`src/rtl/comm_link_fifo.sv`:
```
// comm_link_fifo: DEPTH-deep valid/ready link FIFO with one-cycle latency,
// full pass-through, synchronous flush, occupancy and stall monitoring.
`timescale 1ns/1ps

package comm_link_pkg;
  localparam int COMM_LINK_DATA_WIDTH = 32;
endpackage

module comm_link_fifo
  import comm_link_pkg::*;
#(
  parameter int DATA_WIDTH   = COMM_LINK_DATA_WIDTH,
  parameter int DEPTH        = 4,
  parameter int AFULL_THRESH = DEPTH - 1
) (
  input  logic                         clk,
  input  logic                         rst_n,
  input  logic                         tx_valid,
  output logic                         tx_ready,
  input  logic [DATA_WIDTH-1:0]        tx_data,
  output logic                         rx_valid,
  input  logic                         rx_ready,
  output logic [DATA_WIDTH-1:0]        rx_data,
  input  logic                         flush,
  output logic [$clog2(DEPTH+1)-1:0]   level,
  output logic                         almost_full,
  output logic [15:0]                  stall_cnt
);

  localparam int LVL_W = $clog2(DEPTH + 1);
  localparam int PTR_W = $clog2(DEPTH);
  localparam logic [LVL_W-1:0] FULL = LVL_W'(DEPTH);
  localparam logic [LVL_W-1:0] AF   = LVL_W'(AFULL_THRESH);
  localparam logic [PTR_W-1:0] LAST = PTR_W'(DEPTH - 1);

  logic [DATA_WIDTH-1:0] mem_q [DEPTH];
  logic [PTR_W-1:0]      wp_q, wp_d;
  logic [PTR_W-1:0]      rp_q, rp_d;
  logic [LVL_W-1:0]      cnt_q, cnt_d;
  logic [15:0]           stall_q, stall_d;
  logic                  push, pop;

  // rx_ready feeds tx_ready so a full FIFO can pass a word through
  assign tx_ready = !flush && ((cnt_q < FULL) || rx_ready);
  assign rx_valid = !flush && (cnt_q != '0);
  assign push     = tx_valid && tx_ready;
  assign pop      = rx_valid && rx_ready;

  assign rx_data     = mem_q[rp_q];
  assign level       = cnt_q;
  assign almost_full = (cnt_q >= AF);
  assign stall_cnt   = stall_q;

  always_comb begin
    wp_d    = wp_q;
    rp_d    = rp_q;
    cnt_d   = cnt_q;
    stall_d = stall_q;
    if (tx_valid && !tx_ready && (stall_q != 16'hFFFF))
      stall_d = stall_q + 16'd1;
    if (flush) begin
      wp_d  = '0;
      rp_d  = '0;
      cnt_d = '0;
    end else begin
      if (push)
        wp_d = (wp_q == LAST) ? '0 : wp_q + PTR_W'(1);
      if (pop)
        rp_d = (rp_q == LAST) ? '0 : rp_q + PTR_W'(1);
      unique case ({push, pop})
        2'b10:   cnt_d = cnt_q + LVL_W'(1);
        2'b01:   cnt_d = cnt_q - LVL_W'(1);
        default: cnt_d = cnt_q;
      endcase
    end
  end

  always_ff @(posedge clk or negedge rst_n) begin
    if (!rst_n) begin
      wp_q    <= '0;
      rp_q    <= '0;
      cnt_q   <= '0;
      stall_q <= '0;
      for (int i = 0; i < DEPTH; i++)
        mem_q[i] <= '0;
    end else begin
      wp_q    <= wp_d;
      rp_q    <= rp_d;
      cnt_q   <= cnt_d;
      stall_q <= stall_d;
      if (push)
        mem_q[wp_q] <= tx_data;
    end
  end

endmodule

```
`config.mk`:
```
export PLATFORM = asap7
export DESIGN_NAME = comm_link_fifo
export DESIGN_NICKNAME = d
export VERILOG_FILES = /design/src/rtl/comm_link_fifo.sv
export SDC_FILE = /design/constraint.sdc
export NUM_CORES = 1
export LEC_CHECK = 0
export BUFFER_PORTS_ARGS = -buffer_cell BUFx3_ASAP7_75t_R
export CORE_MARGIN = 1
export CORE_UTILIZATION = 40
export CORNER = BC
export DETAILED_ROUTE_END_ITERATION = 16
export PLACE_DENSITY = 0.62
export SLEW_MARGIN = 10
export SYNTH_ARGS = -nofsm -noshare
export SYNTH_HDL_FRONTEND = slang
export SYNTH_SLANG_ARGS = --single-unit
```
`constraint.sdc`:
```
# times in ps, capacitances in fF
create_clock -name clk -period 180 [get_ports clk]
set_clock_uncertainty 5 [all_clocks]
set_input_delay 18 -clock clk [delete_from_list [all_inputs] [get_ports clk]]
set_output_delay 18 -clock clk [all_outputs]
set_load 2 [all_outputs]
```
# Word-level counts from Yosys, hierarchy flattened
# Index checks and enable logic that the tools add are counted.
op_classes:
  n_reduce_logical: 14
  n_eq_ne: 5
  n_addsub: 5
  order_cmp: 5
  n_mux: 14
  bitwise: 2
ops:
  columns: ["op", "count"]
  rows:
  - ["128-bit bitwise mux", 1]
  - ["32-bit two-way mux", 3]
  - ["32-bit binary-select mux with 2-bit select", 1]
  - ["32-bit demux with 2-bit select", 1]
  - ["16-bit by 1-bit adder with 16-bit output, second input constant", 1]
  - ["16-bit inequality test, second input constant", 1]
  - ["2-bit two-way mux", 6]
  - ["1-bit logical AND", 7]
  - ["2-bit == test, second input constant", 3]
  - ["3-bit >= comparator, second input constant", 2]
  - ["2-bit NOT with 3-bit output", 2]
  - ["3-bit one-hot mux with 2 select lines", 1]
  - ["3-bit nonzero test", 2]
  - ["2-bit by 1-bit adder with 2-bit output, second input constant", 2]
  - ["2-bit nonzero test", 2]
  - ["3-bit by 1-bit adder with 3-bit output, second input constant", 1]
  - ["3-bit by 2-bit >= comparator with 1-bit output, second input constant", 1]
  - ["3-bit by 1-bit less-than comparator with 1-bit output, second input constant", 1]
  - ["3-bit less-than comparator, second input constant", 1]
  - ["3-bit two-way mux", 1]
  - ["3-bit by 1-bit subtractor with 3-bit output, second input constant", 1]
  - ["2-bit by 1-bit == test with 1-bit output, second input constant", 1]
  - ["1-bit logical NOT", 2]
  - ["1-bit logical OR", 1]
totals:
  in_bits: 37
  elab_cells: 53
  ff_bits: 151
  output_inout_bits: 54

# Longest topological paths before layout
depth:
  ltp_word: 7
  depth_mapped: 9
  depth_no_buf: 5

# Worst setup path after synthesis
# OpenSTA, ideal clock, no wires.
synth_path:
  path_kind: "reg-to-reg"
  from: "register stall_q[1] (netlist: stall_cnt[1])"
  to: "register stall_q[13] (netlist: stall_cnt[13])"
  stages_incl_launch_ff: 6
  setup_time_ps: 15.3
  path_slack_ps: -15.8
  arrival_ps: 175.5
  path_cell_list: "DFFASRHQNx1 > OR4x1 > OR3x1 > OR4x1 > OR3x1 > XNOR2x1"
synth_between:
  elab_chain_len: 2
  word_cells_on_any_way: 3
  cone_classes: "add/sub (1); eq/ne (1); reduce/logical (1)"
synth_rtl:
  columns: ["element", "line", "text"]
  rows:
  - ["start, declared", "40", "logic [15:0] stall_q, stall_d;"]
  - ["start signal, assigned", "90", "stall_q <= stall_d;"]
  - ["branches (longest 2 deep; another with 16-bit by 1-bit adder with 16-bit output)", null, null]
# Parallel ways; which one is timed is not known.
# A chain may end at the register's enable or synchronous reset.

# Final worst setup path
layout_path:
  from: "register rp_q[0]"
  to: "output port rx_data[11]"
layout_between:
  elab_chain_len: 4
layout_rtl:
  columns: ["element", "line", "text"]
  rows:
  - ["start, declared", "38", "logic [PTR_W-1:0] rp_q, rp_d;"]
  - ["start signal, assigned", "88", "rp_q <= rp_d;"]
  - ["2-bit NOT with 3-bit output (not written as such)", "49", "assign rx_data = mem_q[rp_q];"]
  - ["32-bit binary-select mux with 2-bit select", "49", null]
  - ["32-bit two-way mux (not written as such) (2 in series)", "49", null]
  - ["end, declared", "23", "output logic [DATA_WIDTH-1:0] rx_data,"]
# No other way between the ends. The select of a mux whose other input is x is not followed.

==> results.yml <==
outcome:
  outcome: "complete, but fails checks"
  violations: "negative setup slack"
synth:
  synth_comb_area_leader: "compound AO/OA/AOI/OAI gates"
  synth_xor_area_frac: 0.01531
  synthAdderAreaFrac: 0
  yosysWarnings: 1
  ys_types: 30
  synth_most_common_cell: "DFFASRHQNx1"
  yosys-top-cells-area: "DFFASRHQNx1 (49%), NOR2x1 (10%), AO21x2 (9.0%)"
  syn_inst: 771
  dominantRegCellSynth: "DFFASRHQNx1"
  ys_top_cells_by_count: "DFFASRHQNx1 (151), NOR2x1 (135), AO21x2 (102)"
  syn_area_per_cell_um2: 0.1507
  synthDominantCellAreaShare: 0.4927
  synth_seq_area_share: 0.4927
  netlist_area_um2: 116.2
  synthArstFlopShare: 1.000
  yosys_register_bits: 151
  synth_compound_area_frac: 0.2117
  yosysTopAreaCell: "DFFASRHQNx1"
  synth-simple-area-share: 0.1939
cells_and_area:
  fin_cells: 1361
  num-nets-final: 1261
  n_antenna_cell: 0
  finalInstanceArea_um2: 166.4
  drive_gt1_frac: 0.5473
  synthToLayoutAreaGrowth_pct: 43.21
global_route:
  grt_pass1_wl_um: 4202
  grt_max_degree: 49
  grt-ovfl-total: 0
  grt_pass1_vias: 8143
  grt_usage: 0.09154
timing:
  final_hold_viol_count: 0
  worst_slack_ps: -76.52
  setup_violations: 178
  slew_viol_final: 0
  worstMarginPinSlew_ps: 121.8
  fin_crit_ps: 256.5
  rsz0062_at_grt: "yes"
  fin_crit_sh: 1.425
  fmax_mhz: 3898
  holdWs_ps: 1.388
  maxSlewHeadroom: 0.6193
clocking:
  htreeDepth: 4
  cts-buffers-inserted: 17
  clk_pin_slew_worst_paths_ps: 12
  cts-root-buf: "BUFx4"
  clockBufferDepth: 2
  clk_latency_ps: 62
  clkSinkCount: 151
  cts_tree: "built"
placement:
  dpl.cell_count: 1152
  placed_area_um2: 135.6
  port_buffers: 90
  hpwlAfterDp_um: 1547
  place.gp.congestion: 0.5255
die:
  num_rows: 62
  io_pins: 91
  die-area_um2: 362.6
  die_w_um: 19.04
  die_h_um: 19.04
  initial_core_util: 0.4080
  core_area_um2: 284.7
power:
  switching_share: 0.3221
  seq_power_share: 0.402
  p_switching_mw: 1.655
  internal_power_mw: 3.484
  p_clk_frac: 0.228
  ir_drop_mv: 10.59
  p_comb_frac: 0.370
  p_leak_nw: 102.5
  power_density_nw_per_um2: 30890
route:
  via_per_inst: 6.541
  ant_nets: 0
  route.vias.total: 8902
  first_pass_iters: 4
  drt-total-wl_um: 2779
  drc: 0
  wl_per_cell_um: 2.042
  drtIter0Drc: 179
min_path:
  hold_end: "mem_q[33]"
  hold_class: "in -> reg"
  hold_path_depth: 5
  hold_path.startpoint: "tx_data[1]"
run:
  drv_cap: 0
setup_path:
  cp-end-kind: "primary output"
  cp_max_fo: 48
  cp-start-kind: "flop"
  cp.required_ps: 157
  arrival_ps: 234
  ff2ff_path_depth: 7
  r2r-end: "mem_q[62]"
  r2r-start: "level[2]"
  crit_type: "reg -> out"
  r2r_slack_ps: -21
worst max path at each step:
stage	from	endpoint	slack, ps
2_1_floorplan	stall_cnt[1]	stall_cnt[13]	-15
6_report	rp_q[0]	rx_data[11]	-77
5_1_grt	rp_q[0]	rx_data[17]	-82
3_3_place_gp	stall_cnt[2]	stall_cnt[13]	-11
4_1_cts	rp_q[0]	rx_data[15]	-59
3_5_place_dp	stall_cnt[3]	stall_cnt[13]	-14
cells by family (layout without fill, tap and decap cells):
kind of cell | Yosys count | in the layout
compound gates | 240 | 240
xor+xnor | 11 | 11
other cells | 1 | 151
simple gates | 250 | 254
buf+inv | 118 | 430
flops | 151 | 151
worst max-delay path: stages, from the launching register on:
cell	delay, ps
DFFASRHQNx1	48
BUFx10	26
NAND2x1	23
OA211x2	22
AO21x1	13
BUFx3	14
cell usage in the layout (no fill, tap or decap), types with 10 or more instances in the layout:
cell type	count
DFFASRHQNx1	151
TIEHIx1	151
BUFx3	144
BUFx2	114
NOR2x2	104
AO21x2	102
AO21x1	64
INVx1	57
OR2x2	35
OAI21x1	35
BUFx6f	34
OA211x2	33
NAND2x1	32
NOR2x1	31
BUFx12f	25
BUFx10	17
OR4x1	13
BUFx4f	12
XNOR2x2	10
metal layers:
layer,routed length [um],global-route usage,vias to the layer above,share of wire
M5,60,0.01871,0,0.022
M1,-,-,3308,-
M7,0,0,-,0
M3,1449,0.1932,485,0.52
M2,1046,0.2107,5044,0.38
M4,221,0.02330,65,0.080
M6,0,0,0,0
area by class of cell:
type	instances	area [um^2]
clock buffer	19	3.776
fill	1513	118.4
clock inverter	13	1.137
tap	124	3.616
tie	151	6.605
sequential	151	57.24
timing repair buffer	332	34.23
multi-input combinational	505	56.64
inverter	66	3.120
state kept, by name, summed over array words and instances, names as in the netlist:
signal	count
wp_q	2
level	3
stall_cnt	16
rp_q	2
mem_q	128
metrics by stage:
stage               TNS [ps]  utilization  power, mW  worst slack (ps)
floorplan             -383.1            -      3.161            -15.31
global placement      -105.3       0.4760      3.592            -10.81
detailed placement    -194.5       0.4760      3.602            -14.10
CTS                    -2932       0.5614      5.004            -58.84
global route           -4582       0.5843      5.292            -81.61
finish                 -3633       0.5843      5.140            -76.52
power by group through the flow:
| stage | Combinational [mW] | Sequential, mW | Clock, mW |
|---|---|---|---|
| global placement | 1.58 | 2.01 | 0 |
| finish | 1.90 | 2.06 | 1.17 |
| global route | 1.98 | 2.09 | 1.22 |
| detailed placement | 1.59 | 2.01 | 0 |
| floorplan | 1.15 | 2.01 | 0 |
| CTS | 1.80 | 2.02 | 1.18 |
timing repair:
| item | CTS | global route |
|---|---|---|
| hold endpoints to repair | 178 | 6 |
| gates resized for setup | 137 | 87 |
| gates cloned | 22 | 9 |
| setup endpoints to repair | 164 | 189 |
| hold buffers | 109 | 4 |
| setup buffers | 26 | 11 |
| pin swaps | 38 | 25 |
Note: power is estimated with default switching activity, not from simulation.
